===== config.mk =====
export PLATFORM = asap7
export DESIGN_NAME = wb_stage
export DESIGN_NICKNAME = d
export VERILOG_FILES = /design/src/rtl/wb_stage.sv
export SDC_FILE = /design/constraint.sdc
export NUM_CORES = 1
export LEC_CHECK = 0
export BUFFER_PORTS_ARGS = -buffer_cell BUFx2_ASAP7_75t_R
export CORE_MARGIN = 1.5
export CORE_UTILIZATION = 55
export CORNER = TC
export DETAILED_ROUTE_END_ITERATION = 16
export GPL_TIMING_DRIVEN = 1
export PLACE_DENSITY = 0.82
export SLEW_MARGIN = 10
export SYNTH_ARGS = -nofsm -noshare
export SYNTH_HDL_FRONTEND = slang
export SYNTH_SLANG_ARGS = --single-unit

===== constraint.sdc =====
# times in ps, capacitances in fF
create_clock -name clk -period 380 [get_ports clk]
set_input_delay 38 -clock clk [delete_from_list [all_inputs] [get_ports clk]]
set_output_delay 38 -clock clk [all_outputs]
set_load 1 [all_outputs]

===== src/rtl/wb_stage.sv =====
// rv32i writeback stage: retires MEM-stage results, waits for and extracts load
// data, and drives a registered single-cycle write pulse into the register file.
module wb_stage #(
    parameter int DATA_WIDTH  = 32,
    parameter int RADDR_WIDTH = 5,
    parameter int CNT_WIDTH   = 64
) (
    input  logic                   clk,
    input  logic                   rst_n,
    input  logic                   in_valid,
    output logic                   in_ready,
    input  logic [RADDR_WIDTH-1:0] in_rd,
    input  logic                   in_rd_wen,
    input  logic [DATA_WIDTH-1:0]  in_result,
    input  logic                   in_is_load,
    input  logic [2:0]             in_funct3,
    input  logic [1:0]             in_addr_lo,
    input  logic                   mem_rvalid,
    input  logic [DATA_WIDTH-1:0]  mem_rdata,
    output logic [RADDR_WIDTH-1:0] waddr,
    output logic [DATA_WIDTH-1:0]  wdata,
    output logic                   wen,
    output logic                   load_pending,
    output logic [RADDR_WIDTH-1:0] pending_rd,
    output logic                   load_err,
    output logic [CNT_WIDTH-1:0]   retire_cnt
);

    typedef enum logic [0:0] {
        IDLE      = 1'b0,
        WAIT_LOAD = 1'b1
    } state_t;

    localparam logic [CNT_WIDTH-1:0] CNT_ONE = {{(CNT_WIDTH-1){1'b0}}, 1'b1};

    // Illegal funct3 encodings and misaligned halfword/word accesses.
    function automatic logic f_load_illegal(input logic [2:0] f3, input logic [1:0] lo);
        logic bad;
        case (f3)
            3'b000, 3'b100: bad = 1'b0;
            3'b001, 3'b101: bad = lo[0];
            3'b010:         bad = (lo != 2'b00);
            default:        bad = 1'b1;
        endcase
        return bad;
    endfunction

    function automatic logic [DATA_WIDTH-1:0] f_extract(input logic [2:0] f3,
                                                        input logic [1:0] lo,
                                                        input logic [DATA_WIDTH-1:0] w);
        logic [7:0]            b;
        logic [15:0]           h;
        logic [DATA_WIDTH-1:0] r;
        b = w[{lo, 3'b000} +: 8];
        h = w[{lo[1], 4'b0000} +: 16];
        case (f3)
            3'b000:  r = {{(DATA_WIDTH-8){b[7]}}, b};
            3'b100:  r = {{(DATA_WIDTH-8){1'b0}}, b};
            3'b001:  r = {{(DATA_WIDTH-16){h[15]}}, h};
            3'b101:  r = {{(DATA_WIDTH-16){1'b0}}, h};
            default: r = w;
        endcase
        return r;
    endfunction

    state_t                 r_state, w_state_nx;
    logic [RADDR_WIDTH-1:0] r_rd;
    logic                   r_rd_wen;
    logic [2:0]             r_funct3;
    logic [1:0]             r_addr_lo;
    logic                   r_err;
    logic [RADDR_WIDTH-1:0] r_waddr, w_waddr_nx;
    logic [DATA_WIDTH-1:0]  r_wdata, w_wdata_nx;
    logic                   r_wen, w_wen_nx;
    logic                   r_load_pending, w_load_pending_nx;
    logic [RADDR_WIDTH-1:0] r_pending_rd, w_pending_rd_nx;
    logic                   r_load_err, w_load_err_nx;
    logic [CNT_WIDTH-1:0]   r_retire_cnt;
    logic                   w_retire;
    logic                   w_latch;
    logic                   w_do_write;

    always_comb begin
        w_state_nx        = r_state;
        w_waddr_nx        = r_waddr;
        w_wdata_nx        = r_wdata;
        w_wen_nx          = 1'b0;
        w_load_err_nx     = 1'b0;
        w_load_pending_nx = r_load_pending;
        w_pending_rd_nx   = r_pending_rd;
        w_retire          = 1'b0;
        w_latch           = 1'b0;
        w_do_write        = 1'b0;
        case (r_state)
            IDLE: begin
                if (in_valid) begin
                    if (in_is_load) begin
                        w_latch           = 1'b1;
                        w_state_nx        = WAIT_LOAD;
                        w_load_pending_nx = 1'b1;
                        w_pending_rd_nx   = in_rd;
                    end else begin
                        w_retire   = 1'b1;
                        w_do_write = in_rd_wen && (in_rd != '0);
                        w_wen_nx   = w_do_write;
                        if (w_do_write) begin
                            w_waddr_nx = in_rd;
                            w_wdata_nx = in_result;
                        end
                    end
                end
            end
            WAIT_LOAD: begin
                if (mem_rvalid) begin
                    w_retire          = 1'b1;
                    w_state_nx        = IDLE;
                    w_load_pending_nx = 1'b0;
                    w_pending_rd_nx   = '0;
                    // A faulting load still consumes its response but never writes.
                    w_load_err_nx     = r_err;
                    w_do_write        = !r_err && r_rd_wen && (r_rd != '0);
                    w_wen_nx          = w_do_write;
                    if (w_do_write) begin
                        w_waddr_nx = r_rd;
                        w_wdata_nx = f_extract(r_funct3, r_addr_lo, mem_rdata);
                    end
                end
            end
            default: w_state_nx = IDLE;
        endcase
    end

    always_ff @(posedge clk or negedge rst_n) begin
        if (!rst_n) begin
            r_state        <= IDLE;
            r_rd           <= '0;
            r_rd_wen       <= 1'b0;
            r_funct3       <= '0;
            r_addr_lo      <= '0;
            r_err          <= 1'b0;
            r_waddr        <= '0;
            r_wdata        <= '0;
            r_wen          <= 1'b0;
            r_load_pending <= 1'b0;
            r_pending_rd   <= '0;
            r_load_err     <= 1'b0;
            r_retire_cnt   <= '0;
        end else begin
            r_state        <= w_state_nx;
            r_waddr        <= w_waddr_nx;
            r_wdata        <= w_wdata_nx;
            r_wen          <= w_wen_nx;
            r_load_pending <= w_load_pending_nx;
            r_pending_rd   <= w_pending_rd_nx;
            r_load_err     <= w_load_err_nx;
            if (w_retire) begin
                r_retire_cnt <= r_retire_cnt + CNT_ONE;
            end
            if (w_latch) begin
                r_rd      <= in_rd;
                r_rd_wen  <= in_rd_wen;
                r_funct3  <= in_funct3;
                r_addr_lo <= in_addr_lo;
                r_err     <= f_load_illegal(in_funct3, in_addr_lo);
            end
        end
    end

    assign in_ready     = (r_state == IDLE);
    assign waddr        = r_waddr;
    assign wdata        = r_wdata;
    assign wen          = r_wen;
    assign load_pending = r_load_pending;
    assign pending_rd   = r_pending_rd;
    assign load_err     = r_load_err;
    assign retire_cnt   = r_retire_cnt;

endmodule


===== asap7_excerpts/config.mk =====
# Some lines of asap7/config.mk
# A value set with ?= is a default, which the design's own settings replace.
export DONT_USE_CELLS          = *x1p*_ASAP7* *xp*_ASAP7*
export DONT_USE_CELLS          += SDF* ICG*
export PLACE_DENSITY ?= 0.60
export MIN_ROUTING_LAYER       ?= M2
export MIN_CLK_ROUTING_LAYER   ?= M4
export MAX_ROUTING_LAYER       ?= M7

===== asap7_excerpts/tech.lef =====
# Some lines of asap7/lef/asap7_tech_1x_201209.lef
LAYER M1
  TYPE ROUTING ;
  DIRECTION VERTICAL ;
  PITCH 0.036 ;
  WIDTH 0.018 ;
END M1
LAYER M2
  TYPE ROUTING ;
  DIRECTION HORIZONTAL ;
  WIDTH 0.018 ;
  PITCH 0.045 0.036 ;
END M2
LAYER M3
  TYPE ROUTING ;
  DIRECTION VERTICAL ;
  PITCH 0.036 ;
  WIDTH 0.018 ;
END M3
LAYER M4
  TYPE ROUTING ;
  DIRECTION HORIZONTAL ;
  PITCH 0.048 ;
  WIDTH 0.024 ;
END M4
LAYER M5
  TYPE ROUTING ;
  DIRECTION VERTICAL ;
  PITCH 0.048 ;
  WIDTH 0.024 ;
END M5
LAYER M6
  TYPE ROUTING ;
  DIRECTION HORIZONTAL ;
  PITCH 0.064 ;
  WIDTH 0.032 ;
END M6
LAYER M7
  TYPE ROUTING ;
  DIRECTION VERTICAL ;
  PITCH 0.064 ;
  WIDTH 0.032 ;
  TYPE ROUTING ;
  DIRECTION VERTICAL ;
END M7
# Some lines of asap7/lef/asap7sc7p5t_28_R_1x_220121a.lef
SITE asap7sc7p5t
  CLASS CORE ;
  SIZE 0.054 BY 0.270 ;
END asap7sc7p5t

===== asap7_excerpts/setRC.tcl =====
# Some lines of asap7/setRC.tcl
# kohm/um and fF/um, for estimates until the routed wires are extracted.
set_layer_rc -layer M2 -resistance 4.62311E-02 -capacitance 1.84542E-01
set_layer_rc -layer M3 -resistance 3.63251E-02 -capacitance 1.53955E-01
set_layer_rc -layer M4 -resistance 2.03083E-02 -capacitance 1.89434E-01
set_layer_rc -layer M5 -resistance 1.93005E-02 -capacitance 1.71593E-01
set_layer_rc -layer M6 -resistance 1.18619E-02 -capacitance 1.76146E-01
set_layer_rc -layer M7 -resistance 1.25311E-02 -capacitance 1.47030E-01
set_wire_rc -signal -resistance 3.23151E-02 -capacitance 1.73323E-01
set_wire_rc -clock -resistance 5.13971E-02 -capacitance 1.44549E-01

===== asap7_excerpts/cells.lib =====
/* Parts of the Liberty data used for synthesis and timing (excerpt, values as in the source). It
   holds, for a selection of cell families, the type with the most instances after synthesis of the
   first run. Some cells of the worst setup path after layout of the first run are included. Delay
   tables are given for some arcs of that path, cut to the rows and columns near its slews and
   loads. Of an arc's conditions, only those that set its delay on the path are kept. The other
   tables are samples, cut to their first index points. All files have the units and conditions of
   the first. Everything else is left out. */
/* asap7/lib/NLDM/asap7sc7p5t_INVBUF_RVT_TT_nldm_220122.lib.gz */
library (asap7sc7p5t_INVBUF_RVT_TT_nldm_211120) {
  delay_model : table_lookup;
  capacitive_load_unit (1,ff);
  leakage_power_unit : "1pW";
  time_unit : "1ps";
  voltage_unit : "1V";
  nom_temperature : 25;
  nom_voltage : 0.7;
  operating_conditions (PVT_0P7V_25C) {
    process : 1;
    temperature : 25;
    voltage : 0.7;
  }
  lu_table_template (delay_template_7x7_x1) {
    variable_1 : input_net_transition;
    variable_2 : total_output_net_capacitance;
  }
  cell (BUFx3_ASAP7_75t_R) {
    area : 0.08748;
    pin (Y) {
      direction : output;
      function : "A";
      max_capacitance : 92.16;
      timing () {
        related_pin : "A";
        timing_sense : positive_unate;
        timing_type : combinational;
        cell_fall (delay_template_7x7_x1) {
          index_1 ("10, 20");
          index_2 ("5.76, 11.52, 23.04");
          values ( \
            "24.3236, 30.9962, 43.6936", \
            "27.9728, 34.4761, 47.1618" \
          );
        }
      }
    }
    pin (A) {
      direction : input;
      capacitance : 0.62959;
      rise_capacitance : 0.62959;
      fall_capacitance : 0.629566;
    }
  }
  cell (INVx1_ASAP7_75t_R) {
    area : 0.04374;
    leakage_power () {
      value : 51.1588;
    }
    pin (Y) {
      direction : output;
      function : "!A";
      max_capacitance : 46.08;
    }
    pin (A) {
      direction : input;
      capacitance : 0.619928;
      rise_capacitance : 0.619928;
      fall_capacitance : 0.619647;
    }
  }
}
/* asap7/lib/NLDM/asap7sc7p5t_OA_RVT_TT_nldm_211120.lib.gz */
library (asap7sc7p5t_OA_RVT_TT_nldm_211120) {
  lu_table_template (delay_template_7x7_x1) {
    variable_1 : input_net_transition;
    variable_2 : total_output_net_capacitance;
  }
  cell (OA211x2_ASAP7_75t_R) {
    area : 0.11664;
    pin (Y) {
      direction : output;
      function : "(A1 * B * C) + (A2 * B * C)";
      max_capacitance : 92.16;
      timing () {
        related_pin : "B";
        timing_sense : positive_unate;
        timing_type : combinational;
        when : "(A1 * A2 * C)";
        cell_fall (delay_template_7x7_x1) {
          index_1 ("20, 40, 80");
          index_2 ("1.44, 2.88");
          values ( \
            "40.1358, 44.159", \
            "47.7278, 51.6978", \
            "61.6576, 65.7377" \
          );
        }
      }
    }
    pin (A1) {
      direction : input;
      capacitance : 0.488092;
      rise_capacitance : 0.483123;
      fall_capacitance : 0.488092;
    }
    pin (A2) {
      direction : input;
      capacitance : 0.516908;
      rise_capacitance : 0.516651;
      fall_capacitance : 0.516908;
    }
    pin (B) {
      direction : input;
      capacitance : 0.393812;
      rise_capacitance : 0.393812;
      fall_capacitance : 0.387549;
    }
    pin (C) {
      direction : input;
      capacitance : 0.404454;
      rise_capacitance : 0.404454;
      fall_capacitance : 0.395856;
    }
  }
  cell (OAI21x1_ASAP7_75t_R) {
    area : 0.11664;
    leakage_power () {
      value : 140.085;
    }
    pin (Y) {
      direction : output;
      function : "(!A1 * !A2) + (!B)";
      max_capacitance : 46.08;
    }
    pin (A1) {
      direction : input;
      capacitance : 1.1124;
      rise_capacitance : 1.1124;
      fall_capacitance : 1.09705;
    }
    pin (A2) {
      direction : input;
      capacitance : 0.952497;
      rise_capacitance : 0.952497;
      fall_capacitance : 0.952422;
    }
    pin (B) {
      direction : input;
      capacitance : 1.25069;
      rise_capacitance : 1.24855;
      fall_capacitance : 1.25069;
    }
  }
  cell (OAI22x1_ASAP7_75t_R) {
    area : 0.1458;
    pin (Y) {
      direction : output;
      function : "(!A1 * !A2) + (!B1 * !B2)";
      max_capacitance : 46.08;
      timing () {
        related_pin : "B1";
        timing_sense : negative_unate;
        timing_type : combinational;
        when : "(A1 * A2 * !B2)";
        cell_rise (delay_template_7x7_x1) {
          index_1 ("5, 10, 20, 40");
          index_2 ("0.72, 1.44, 2.88");
          values ( \
            "12.1589, 14.997, 20.6218", \
            "13.4976, 16.3431, 21.9972", \
            "16.0716, 18.9829, 24.6691", \
            "20.0724, 23.5159, 29.8229" \
          );
        }
      }
    }
    pin (A1) {
      direction : input;
      capacitance : 1.07027;
      rise_capacitance : 1.05422;
      fall_capacitance : 1.07027;
    }
    pin (A2) {
      direction : input;
      capacitance : 1.2082;
      rise_capacitance : 1.2082;
      fall_capacitance : 1.20629;
    }
    pin (B1) {
      direction : input;
      capacitance : 0.978748;
      rise_capacitance : 0.977069;
      fall_capacitance : 0.978748;
    }
    pin (B2) {
      direction : input;
      capacitance : 1.12179;
      rise_capacitance : 1.12179;
      fall_capacitance : 1.1063;
    }
  }
}
/* asap7/lib/NLDM/asap7sc7p5t_SEQ_RVT_TT_nldm_220123.lib */
library (asap7sc7p5t_SEQ_RVT_TT_nldm_220123) {
  lu_table_template (delay_template_7x7) {
    variable_1 : input_net_transition;
    variable_2 : total_output_net_capacitance;
  }
  power_lut_template (passive_power_template_7x1) {
    variable_1 : input_transition_time;
  }
  cell (DFFASRHQNx1_ASAP7_75t_R) {
    area : 0.37908;
    leakage_power () {
      value : 288.555;
    }
    pin (QN) {
      direction : output;
      function : "IQN";
      max_capacitance : 46.08;
      timing () {
        related_pin : "CLK";
        timing_sense : non_unate;
        timing_type : rising_edge;
        cell_rise (delay_template_7x7) {
          index_1 ("10, 20");
          index_2 ("5.76, 11.52");
          values ( \
            "80.8384, 105.117", \
            "84.197, 108.496" \
          );
        }
      }
    }
    pin (CLK) {
      direction : input;
      capacitance : 0.462899;
      rise_capacitance : 0.462899;
      fall_capacitance : 0.461096;
      internal_power () {
        when : "(!D * !RESETN * !SETN * !QN)";
        rise_power (passive_power_template_7x1) {
          index_1 ("5, 10");
          values ( \
            "0.267014, 0.264108" \
          );
        }
      }
    }
    pin (D) {
      direction : input;
      capacitance : 0.561679;
      rise_capacitance : 0.561679;
      fall_capacitance : 0.558755;
    }
    pin (RESETN) {
      direction : input;
      capacitance : 0.73979;
      rise_capacitance : 0.73979;
      fall_capacitance : 0.737324;
    }
    pin (SETN) {
      direction : input;
      capacitance : 1.07945;
      rise_capacitance : 1.07724;
      fall_capacitance : 1.07945;
    }
    ff (IQN,IQNN) {
      clear : "!SETN";
      clocked_on : "CLK";
      next_state : "!D";
      preset : "!RESETN";
    }
  }
}
/* asap7/lib/NLDM/asap7sc7p5t_SIMPLE_RVT_TT_nldm_211120.lib.gz */
library (asap7sc7p5t_SIMPLE_RVT_TT_nldm_211120) {
  lu_table_template (delay_template_7x7_x1) {
    variable_1 : input_net_transition;
    variable_2 : total_output_net_capacitance;
  }
  power_lut_template (power_template_7x7_x1) {
    variable_1 : input_transition_time;
    variable_2 : total_output_net_capacitance;
  }
  cell (NAND2x1_ASAP7_75t_R) {
    area : 0.08748;
    pin (Y) {
      direction : output;
      function : "(!A) + (!B)";
      max_capacitance : 46.08;
      timing () {
        related_pin : "A";
        timing_sense : negative_unate;
        timing_type : combinational;
        cell_fall (delay_template_7x7_x1) {
          index_1 ("80, 160");
          index_2 ("1.44, 2.88");
          values ( \
            "20.5129, 27.1652", \
            "25.0875, 34.4201" \
          );
        }
      }
    }
    pin (A) {
      direction : input;
      capacitance : 0.990183;
      rise_capacitance : 0.990183;
      fall_capacitance : 0.953971;
    }
    pin (B) {
      direction : input;
      capacitance : 0.990331;
      rise_capacitance : 0.988843;
      fall_capacitance : 0.990331;
    }
  }
  cell (OR4x1_ASAP7_75t_R) {
    area : 0.10206;
    leakage_power () {
      value : 88.8269;
    }
    pin (Y) {
      direction : output;
      function : "(A) + (B) + (C) + (D)";
      max_capacitance : 46.08;
    }
    pin (A) {
      direction : input;
      capacitance : 0.596175;
      rise_capacitance : 0.596175;
      fall_capacitance : 0.592498;
    }
    pin (B) {
      direction : input;
      capacitance : 0.551855;
      rise_capacitance : 0.541074;
      fall_capacitance : 0.551855;
    }
    pin (C) {
      direction : input;
      capacitance : 0.547777;
      rise_capacitance : 0.537029;
      fall_capacitance : 0.547777;
    }
    pin (D) {
      direction : input;
      capacitance : 0.567232;
      rise_capacitance : 0.554792;
      fall_capacitance : 0.567232;
    }
  }
  cell (OR5x1_ASAP7_75t_R) {
    area : 0.11664;
    pin (Y) {
      direction : output;
      function : "(A) + (B) + (C) + (D) + (E)";
      max_capacitance : 46.08;
      timing () {
        related_pin : "E";
        timing_sense : positive_unate;
        timing_type : combinational;
        cell_fall (delay_template_7x7_x1) {
          index_1 ("5, 10, 20");
          index_2 ("0.72, 1.44");
          values ( \
            "45.4282, 49.9858", \
            "46.5301, 51.051", \
            "48.4148, 52.9409" \
          );
        }
      }
    }
    pin (A) {
      direction : input;
      capacitance : 0.516661;
      rise_capacitance : 0.516661;
      fall_capacitance : 0.515297;
    }
    pin (B) {
      direction : input;
      capacitance : 0.469667;
      rise_capacitance : 0.458156;
      fall_capacitance : 0.469667;
    }
    pin (C) {
      direction : input;
      capacitance : 0.468006;
      rise_capacitance : 0.456165;
      fall_capacitance : 0.468006;
    }
    pin (D) {
      direction : input;
      capacitance : 0.468636;
      rise_capacitance : 0.457041;
      fall_capacitance : 0.468636;
    }
    pin (E) {
      direction : input;
      capacitance : 0.505944;
      rise_capacitance : 0.493509;
      fall_capacitance : 0.505944;
    }
  }
  cell (XNOR2x2_ASAP7_75t_R) {
    area : 0.16038;
    leakage_power () {
      value : 236.537;
    }
    pin (Y) {
      direction : output;
      function : "(A * B) + (!A * !B)";
      max_capacitance : 92.16;
      internal_power () {
        related_pin : "B";
        when : "!A";
        rise_power (power_template_7x7_x1) {
          index_1 ("5, 10, 20");
          index_2 ("1.44, 2.88, 5.76");
          values ( \
            "0.489691, 0.497529, 0.505231", \
            "0.485732, 0.493245, 0.500665", \
            "0.479902, 0.487415, 0.495257" \
          );
        }
      }
    }
    pin (A) {
      direction : input;
      capacitance : 0.972655;
      rise_capacitance : 0.968393;
      fall_capacitance : 0.972655;
    }
    pin (B) {
      direction : input;
      capacitance : 0.940348;
      rise_capacitance : 0.940348;
      fall_capacitance : 0.83577;
    }
  }
}

After elaboration in Yosys (flattened, before gate mapping)
Index checks and enable logic that the tools add are counted.
Storage, ports and cells
  bits of input ports: 80
  register bits after elaboration: 122
  output and inout bits: 110
  logic and storage cells: 80
Operators by class
  equality and inequality tests: 13
  bitwise gates (word level): 1
  multiplexer cells: 37
  add/subtract/negate cells: 1
  shift-type cells: 2
  reductions and logical operators: 13
Operators with widths (number)
  two-way mux 32 bit: 5
  one-hot mux 32 bit (4 select lines): 1
  adder 64 x 1 -> 64 bit, second input constant: 1
  one-hot mux 32 bit (2 select lines): 1
  two-way mux 5 bit: 8
  indexed part select 32 x 6 -> 16 bit: 1
  indexed part select 32 x 6 -> 8 bit: 1
  one-hot mux 5 bit (2 select lines): 2
  two-way mux 1 bit: 15
  == test 3 bit, second input constant: 4
  nonzero test 5 bit: 2
  one-hot mux 1 bit (2 select lines): 4
  == test 3 x 1 -> 1 bit, second input constant: 2
  zero test 3 bit: 2
  != test 2 x 1 -> 1 bit, second input constant: 3
  != test 2 bit, second input constant: 3
  AND reduction 5 bit: 1
  OR reduction 2 bit: 2
  == test 3 x 2 -> 1 bit, second input constant: 1
  logical AND 1 bit: 3
  one-hot mux 1 bit (3 select lines): 1
  AND reduction 3 bit: 1
  nonzero test 2 bit: 1
  zero test 1 bit: 1
  inverter 1 bit: 1

Depth between registers and ports, before layout
Gate-level depths: netlist of the first run.
  word-level depth: 6
  gate-level depth with buffers: 8
  mapped depth without buffers: 6

Worst setup path before layout of the first run
No wires, ideal clock.
  path type: flip-flop to flip-flop
  from: register r_retire_cnt[23] (netlist: retire_cnt[23])
  to: register r_retire_cnt[62] (netlist: retire_cnt[62])
  data arrival time: 301.3 ps
  stages on the path, launching flop included: 6
  slack: 53.8 ps
  period minus slack after synthesis: 326.2 ps
  cells stage by stage: DFFASRHQNx1 -> OR4x2 -> OR5x1 -> OR4x2 -> OR4x1 -> XNOR2x1
On the way
  longest elaborated chain between the ends: 1
RTL lines
  start, declared: RTL line 78  | logic [CNT_WIDTH-1:0] r_retire_cnt;
  start signal, assigned: RTL line 157  | r_retire_cnt <= r_retire_cnt + CNT_ONE;
  adder 64 x 1 -> 64 bit: RTL line 157
No other way between the ends.
A chain may end at the register's enable or synchronous reset.

Final worst setup path of the first run
  from: register r_addr_lo[1]
  to: register r_wdata[19] (netlist: wdata[19])
On the way
  longest elaborated chain between the ends: 5
  elaborated cells on any way between the ends: 6
  those cells by class: 2 x shift; 4 x mux
RTL lines
  start, declared: RTL line 70  | logic [1:0] r_addr_lo;
  start signal, assigned: RTL line 163  | r_addr_lo <= in_addr_lo;
  indexed part select 32 x 6 -> 16 bit / indexed part select 32 x 6 -> 8 bit (equally long branches): RTL line 55, 54
  one-hot mux 32 bit (4 select lines) *: RTL line 56  | case (f3)
  two-way mux 32 bit *: RTL line 123  | if (w_do_write) begin
  two-way mux 32 bit *: RTL line 114  | if (mem_rvalid) begin
  one-hot mux 32 bit (2 select lines) *: RTL line 94  | case (r_state)
  end signal, assigned: RTL line 151  | r_wdata <= w_wdata_nx;
  end, declared: RTL line 73  | logic [DATA_WIDTH-1:0] r_wdata, w_wdata_nx;
Mark *: on every way between the ends. The rest lies on a longest branch, timed or not. The select of a mux whose other input is x is not followed.

Cells and area after synthesis of the first run, for the excerpt's cell types
Instances and area
  INVx1: number 138, area of all instances 6.036 µm²
  DFFASRHQNx1: number 122, area of all instances 46.248 µm²
  XNOR2x2: number 51, area of all instances 8.179 µm²
  OR4x1: number 51, area of all instances 5.205 µm²
  OAI21x1: number 40, area of all instances 4.666 µm²
  OA211x2: number 24, area of all instances 2.799 µm²
  OR5x1: number 24, area of all instances 2.799 µm²
  OAI22x1: number 22, area of all instances 3.208 µm²
  NAND2x1: number 15, area of all instances 1.312 µm²
  BUFx3: number 6, area of all instances 0.525 µm²
  types not in the excerpt (20): number 210, area of all instances 20.951 µm²
  all cells: number 703, area of all instances 101.929 µm²

Worst setup path after layout of the first run, arc by arc
Loads are pin plus wire capacitance. Wire resistance can move a delay away from a plain table lookup.
Start of the path
  path type: flip-flop to flip-flop
  clock arrival at the launching flip-flop: 83.4 ps
Arcs
  DFFASRHQNx1: pins CLK -> QN, transitions rise -> rise, wire delay to the input 0.0 ps, slew at the input 16.0 ps, fanout 11, load 8.55 fF, cell delay 94.1 ps
  NAND2x1: pins A -> Y, transitions rise -> fall, wire delay to the input 0.9 ps, slew at the input 90.2 ps, fanout 2, load 1.79 fF, cell delay 22.8 ps
  OA211x2: pins B -> Y, transitions fall -> fall, wire delay to the input 0.1 ps, slew at the input 25.1 ps, fanout 1, load 0.68 fF, cell delay 39.9 ps
  OR5x1: pins E -> Y, transitions fall -> fall, wire delay to the input 0.1 ps, slew at the input 13.0 ps, fanout 1, load 0.66 fF, cell delay 46.7 ps
  BUFx3: pins A -> Y, transitions fall -> fall, wire delay to the input 0.0 ps, slew at the input 15.4 ps, fanout 24, load 14.41 fF, cell delay 33.4 ps
  OA211x2: pins B -> Y, transitions fall -> fall, wire delay to the input 5.5 ps, slew at the input 43.7 ps, fanout 1, load 2.21 fF, cell delay 51.0 ps
  OAI22x1: pins B1 -> Y, transitions fall -> rise, wire delay to the input 0.4 ps, slew at the input 18.5 ps, fanout 1, load 0.55 fF, cell delay 15.0 ps
  BUFx2: pins A -> Y, transitions rise -> rise, wire delay to the input 0.0 ps, slew at the input 27.8 ps, fanout 1, load 0.60 fF, cell delay 22.4 ps
At the end point
  data arrival time: 415.8 ps
  data required time: 444.2 ps
  slack: 28.4 ps

==> flow_metrics.py, run 1 <==
metrics = {
    "synthesis": {
        "synthCells": 703,
        "yosys.area_share.adder": 0,
        "synth_top_area_frac": 0.454,
        "synth.top_cells.by_area": "DFFASRHQNx1 (45%), XNOR2x2 (8.0%), INVx1 (5.9%)",
        "ys_ff_latch": 122,
        "ys_seq_area_frac": 0.454,
        "synthSimpleGateAreaFrac": 0.181,
        "yosysMostFrequentCell": "INVx1",
        "synth_compound_area_frac": 0.187,
        "synth_cell_types": 30,
        "synth_async_sr_flop_share": 1.00,
        "synth.largest_area_cell": "DFFASRHQNx1",
        "ys_warn_count": 1,
        "ys.flop_type": "DFFASRHQNx1",
        "synth_comb_area_leader": "compound AO/OA/AOI/OAI gates",
        "synth_area_sq_um": 102,
        "synth-xor-area-share": 0.0957,
        "netlist_top_cells_count": "INVx1 (138), DFFASRHQNx1 (122), OR4x1 (51), XNOR2x2 (51)",
        "syn_area_per_cell_sq_um": 0.145,
    },
    "hold_path": {
        "hold_path_startpoint": "mem_rvalid",
        "whs_endpoint": "load_pending",
        "hold_depth": 4,
        "hold_class": "primary input to flip-flop",
    },
    "critical_path": {
        "crit_family": "compound AO/OA/AOI/OAI gates",
        "crit_fanout": 24,
        "rrSetupSlack_ps": 28,
        "critPathCaptureType": "flip-flop",
        "cp_cell_sequence": "NAND2x1 -> OA211x2 -> OR5x1 -> BUFx3 -> OA211x2 -> OAI22x1 -> BUFx2",
        "worstSetupPathType": "flip-flop to flip-flop",
        "r2r_end": "wdata[19]",
        "worstSetupStartpoint": "r_addr_lo[1]",
        "cpMostUsedCell": "OA211x2",
        "crit_buf_inv": 2,
        "required_ps": 444,
        "rr_worst_depth": 7,
        "crit_path_start_kind": "flip-flop",
        "cp.arrival_ps": 416,
        "slowest_delay_ps": 94,
        "worstReg2RegStart": "r_addr_lo[1]",
        "cpMaxStageDelayCell": "DFFASRHQNx1",
    },
    "sta": {
        "tightest_slew_ps": 219,
        "setup_viol_count_final": 0,
        "rsz0062_at_grt": "false",
        "finalCritPeriodShare": 0.925,
        "fin_crit_ps": 352,
        "slew_headroom": 0.315,
        "fmax_mhz": 2840,
        "hold_ws_ps": 3.07,
        "final.setup_skew_ps": 5.32,
        "hold_viol": 0,
        "fin_setup_tns_ps": 0,
        "finalWorstSetupSlack_ps": 28.4,
        "drv_slew": 0,
    },
    "layout": {
        "multi_input_area_sq_um": 47.2,
        "fin_util": 0.763,
        "fin_area_sq_um": 137,
        "instances_no_fill": 1232,
        "fillerInstances": 898,
        "diodes": 0,
        "fin_nets": 1201,
        "layout-drive-gt1-share": 0.416,
        "register_area_sq_um": 46.2,
        "area_growth_pct": 34.2,
    },
    "power": {
        "powerDensity_nw_per_um2": 9220,
        "total_power_mw": 1.26,
        "peakVddDrop_mv": 3.47,
        "leakagePower_nw": 103,
    },
    "place": {
        "hpwl_um": 1980,
        "post_dp_cell_area_sq_um": 124,
        "pre_cts_ws_ps": 41.9,
        "finalWeightedCongestion": 0.602,
        "io_buffers": 189,
        "placed_cells": 1100,
    },
    "run_status": {
        "status": "complete, no violations",
    },
    "clock_tree": {
        "cts_tree": "done",
        "cts_buffers": 17,
        "htree_levels": 4,
        "cts.sinks": 122,
        "clockBufferDepth": 2,
        "clock_latency_ps": 84,
        "cts_resized": 0,
        "path_clk_slew_ps": 16,
        "cts_root_buf": "BUFx4",
    },
    "global_routing": {
        "grt_max_degree": 48,
        "track_usage": 0.116,
        "grt_pass1_wl_um": 4180,
        "grt_pass1_vias": 7961,
        "grt_overflow_total": 0,
    },
    "floorplan": {
        "rows": 49,
        "core_sq_um": 179,
        "die_h_um": 16.6,
        "die_x_um": 16.6,
        "dieArea_sq_um": 276,
        "initial_utilization": 0.568,
        "io_pins": 190,
    },
    "drt": {
        "routed_wirelength_um": 2700,
        "vias": 8814,
        "drtPass1Iterations": 4,
        "drt-initial-drc-count": 351,
        "viasPerCell": 7.15,
        "detail_route.wl_per_cell_um": 2.19,
        "detail-route-antenna-nets": 0,
        "drc": 0,
    },
    "job": {
        "drv_cap": 0,
    },
}
==> repair_timing <==
action                    CTS  global route
setup buffers               0             0
hold endpoints to repair  103             3
hold buffers               98             2
==> report_power, final <==
part           leakage [nW]  internal (mW)  switching [mW]  total [mW]
Clock                  7.13          0.210           0.194       0.405
Sequential             19.8          0.389          0.0614       0.450
Combinational          76.0          0.206           0.200       0.406
==> layer usage <==
layer,part of all wire,vias up,wire (um),global-route usage
M1,-,3136,-,-
M2,0.32,4752,852,0.240
M3,0.49,787,1340,0.236
M4,0.14,139,365,0.0464
M5,0.055,0,149,0.0456
M6,0,0,0,0
M7,0,-,0,0
==> logic make-up after synthesis <==
kind of cell | Yosys count
buf+inv | 170
compound gates | 159
flops | 122
simple gates | 191
xor+xnor | 60
other cells | 1
==> tightest hold or removal path: cells and delay by family <==
family,cells,cell delay [ps]
buffers and inverters,2,35
AOI/OAI and AO/OA,1,20
and+or+nand+nor,1,7
==> worst max-delay path by stage <==
stage                          end  depth (start not counted)
floorplan           retire_cnt[62]                          5
global placement    retire_cnt[63]                          5
detailed placement  retire_cnt[62]                          5
CTS                      wdata[19]                          7
global route             wdata[19]                          7
finish                   wdata[19]                          7
==> cells in the final DEF, fill, tap and decap left out, drive strengths merged <==
master and count:
AND3 9, AOI21 7, AOI22 6, OA21 10, XNOR2 60, OR5 26
AOI221 2, OR2 11, AO22 8, AND4 4, OR3 40, AO221 7
CKINVDC 4, OA211 24, OAI22 22, AO21 30, NOR2 8, INV 149
DFFASRHQN 122, BUF 327, TIEHI 122, OR4 55, OA22 2, OA221 1
AND2 23, OAI21 40, NAND2 15
==> state kept, by name (all words and copies together), names as in the netlist <==
| name | flops |
|---|---|
| r_state | 1 |
| r_addr_lo | 2 |
| waddr | 5 |
| r_rd_wen | 1 |
| pending_rd | 5 |
| load_err | 1 |
| wdata | 32 |
| r_err | 1 |
| r_funct3 | 3 |
| wen | 1 |
| load_pending | 1 |
| retire_cnt | 64 |
| r_rd | 5 |
==> layout make-up <==
type	count	share of cell area
Inverter	138	0.0443
Tie cell	122	0.0390
Sequential cell	122	0.338
Clock inverter	15	0.0182
Timing Repair Buffer	310	0.170
Tap cell	98	0.0209
Clock buffer	17	0.0246
Multi-Input combinational cell	410	0.345
Power figures use the tool's default switching activity.
==> run 2, diff against run 1 <==
--- a/config.mk
+++ b/config.mk
@@ -11,6 +11,7 @@
 export CORNER = TC
 export DETAILED_ROUTE_END_ITERATION = 16
 export GPL_TIMING_DRIVEN = 1
+export HOLD_SLACK_MARGIN = 6.0
 export PLACE_DENSITY = 0.82
 export SLEW_MARGIN = 10
 export SYNTH_ARGS = -nofsm -noshare
==> flow_metrics.py, run 2 (same netlist as run 1, synthesis figures left out) <==
metrics = {
    "run_status": {
        "status": "complete, no violations",
    },
    "layout": {
        "layout_common_cells": "BUFx2 (295), INVx1 (136), DFFASRHQNx1 (122), TIEHIx1 (122)",
        "fin_util": 0.766,
        "final_common_cell": "BUFx2",
        "fin_nets": 1208,
        "area_growth_pct": 34.7,
        "layout-drive-gt1-share": 0.420,
        "largest_register_ffs": 64,
        "diodes": 0,
    },
    "clock_tree": {
        "cts_buffers": 17,
        "cts_setup_buffers": 0,
        "path_clk_slew_ps": 16,
        "holdBufCountCts": 105,
        "clockBufferDepth": 2,
        "cts_root_buf": "BUFx4",
        "clock_latency_ps": 84,
        "cts_resized": 0,
        "cts_tree": "done",
        "cts.sinks": 122,
        "htree_levels": 4,
    },
    "sta": {
        "hold_viol": 0,
        "tightest_slew_ps": 211,
        "setup_viol_count_final": 0,
        "fmax_mhz": 2850,
        "finalCritPeriodShare": 0.922,
        "fin_setup_tns_ps": 0,
        "drv_slew": 0,
        "finalWorstSetupSlack_ps": 29.5,
        "final.setup_skew_ps": 5.18,
        "rsz0062_at_grt": "false",
        "hold_ws_ps": 10.9,
        "fin_crit_ps": 350,
        "slew_headroom": 0.341,
    },
    "drt": {
        "detail-route-antenna-nets": 0,
        "drt-initial-drc-count": 354,
        "detail_route.wl_per_cell_um": 2.16,
        "vias": 8730,
        "drc": 0,
        "routed_wirelength_um": 2680,
        "viasPerCell": 7.05,
        "drtPass1Iterations": 4,
    },
    "floorplan": {
        "rows": 49,
        "die_h_um": 16.6,
        "core_sq_um": 179,
        "initial_utilization": 0.568,
        "dieArea_sq_um": 276,
        "io_pins": 190,
        "die_x_um": 16.6,
    },
    "global_routing": {
        "grt_pass1_vias": 7937,
        "grt_pass1_wl_um": 4170,
        "track_usage": 0.116,
        "grt_overflow_total": 0,
        "grt_max_degree": 48,
    },
    "critical_path": {
        "path_depth": 7,
        "required_ps": 444,
        "rr_worst_depth": 7,
        "critPathCaptureType": "flip-flop",
        "crit_fanout": 24,
        "cpMostUsedCell": "OA211x2",
        "cpMaxStageDelayCell": "DFFASRHQNx1",
        "crit_family": "compound AO/OA/AOI/OAI gates",
        "worstSetupPathType": "flip-flop to flip-flop",
        "slowest_delay_ps": 95,
        "crit_buf_inv": 2,
        "worstReg2RegStart": "r_addr_lo[1]",
        "r2r_end": "wdata[19]",
        "cp.arrival_ps": 415,
        "rrSetupSlack_ps": 30,
        "cp-endpoint": "wdata[19]",
        "crit_path_start_kind": "flip-flop",
        "worstSetupStartpoint": "r_addr_lo[1]",
        "cp_cell_sequence": "NAND2x1 -> OA211x2 -> OR5x1 -> BUFx3 -> OA211x2 -> OAI22x1 -> BUFx2",
    },
    "power": {
        "peakVddDrop_mv": 3.47,
        "powerDensity_nw_per_um2": 9210,
        "leakagePower_nw": 103,
    },
    "place": {
        "finalWeightedCongestion": 0.602,
        "io_buffers": 189,
        "pre_cts_ws_ps": 41.9,
        "hpwl_um": 1980,
    },
    "job": {
        "drv_cap": 0,
    },
    "hold_path": {
        "hold_class": "primary input to flip-flop",
    },
}
==> run 2: cell type report <==
class	instances	area, sq um
multi-input combinational	410	47.2
sequential	122	46.2
fill	887	42.0
timing repair buffer	317	23.7
inverter	138	6.07
tie	122	5.34
clock buffer	17	3.37
tap	98	2.86
clock inverter	15	2.49
==> run 2: worst min-delay path by stage <==
stage | to | cells after the start | startpoint | slack [ps]
6_report | r_funct3[2] | 4 | in_funct3[2] | 11
5_1_grt | r_addr_lo[0] | 4 | in_addr_lo[0] | 6
4_1_cts | r_addr_lo[1] | 4 | in_addr_lo[1] | 8
3_5_place_dp | wdata[28] | 1 | wdata[28] | 57
3_3_place_gp | wdata[28] | 1 | wdata[28] | 56
2_1_floorplan | load_err | 0 | rst_n | 17
==> run 2: power by group <==
part / leakage (nW) / switching (mW) / internal [mW]
clock network: 7.13 / 0.194 / 0.210
registers: 19.8 / 0.0615 / 0.389
logic: 76.6 / 0.201 / 0.209
==> run 2: routing by layer <==
| metal | global-route usage | wire (um) | up-vias |
|---|---|---|---|
| M7 | 0 | 0 | - |
| M6 | 0 | 0 | 0 |
| M5 | 0.0436 | 145 | 0 |
| M4 | 0.0432 | 371 | 129 |
| M3 | 0.236 | 1320 | 813 |
| M2 | 0.244 | 838 | 4638 |
| M1 | - | - | 3150 |
==> run 2: through the flow <==
| step | area, sq um | instances | power (mW) |
|---|---|---|---|
| finish | 137 | 1239 | 1.26 |
| global route | 137 | 1239 | 1.31 |
| CTS | 137 | 1237 | 1.26 |
| detailed placement | 124 | 1100 | 0.811 |
| global placement | 124 | 1100 | 0.806 |
| floorplan | 107 | 824 | 0.679 |
==> run 2: worst register-to-register path: stages, from the launching register on <==
cell,delay (ps)
DFFASRHQNx1,95
NAND2x1,24
OA211x2,40
OR5x1,47
BUFx3,34
OA211x2,54
OAI22x1,16
BUFx2,22
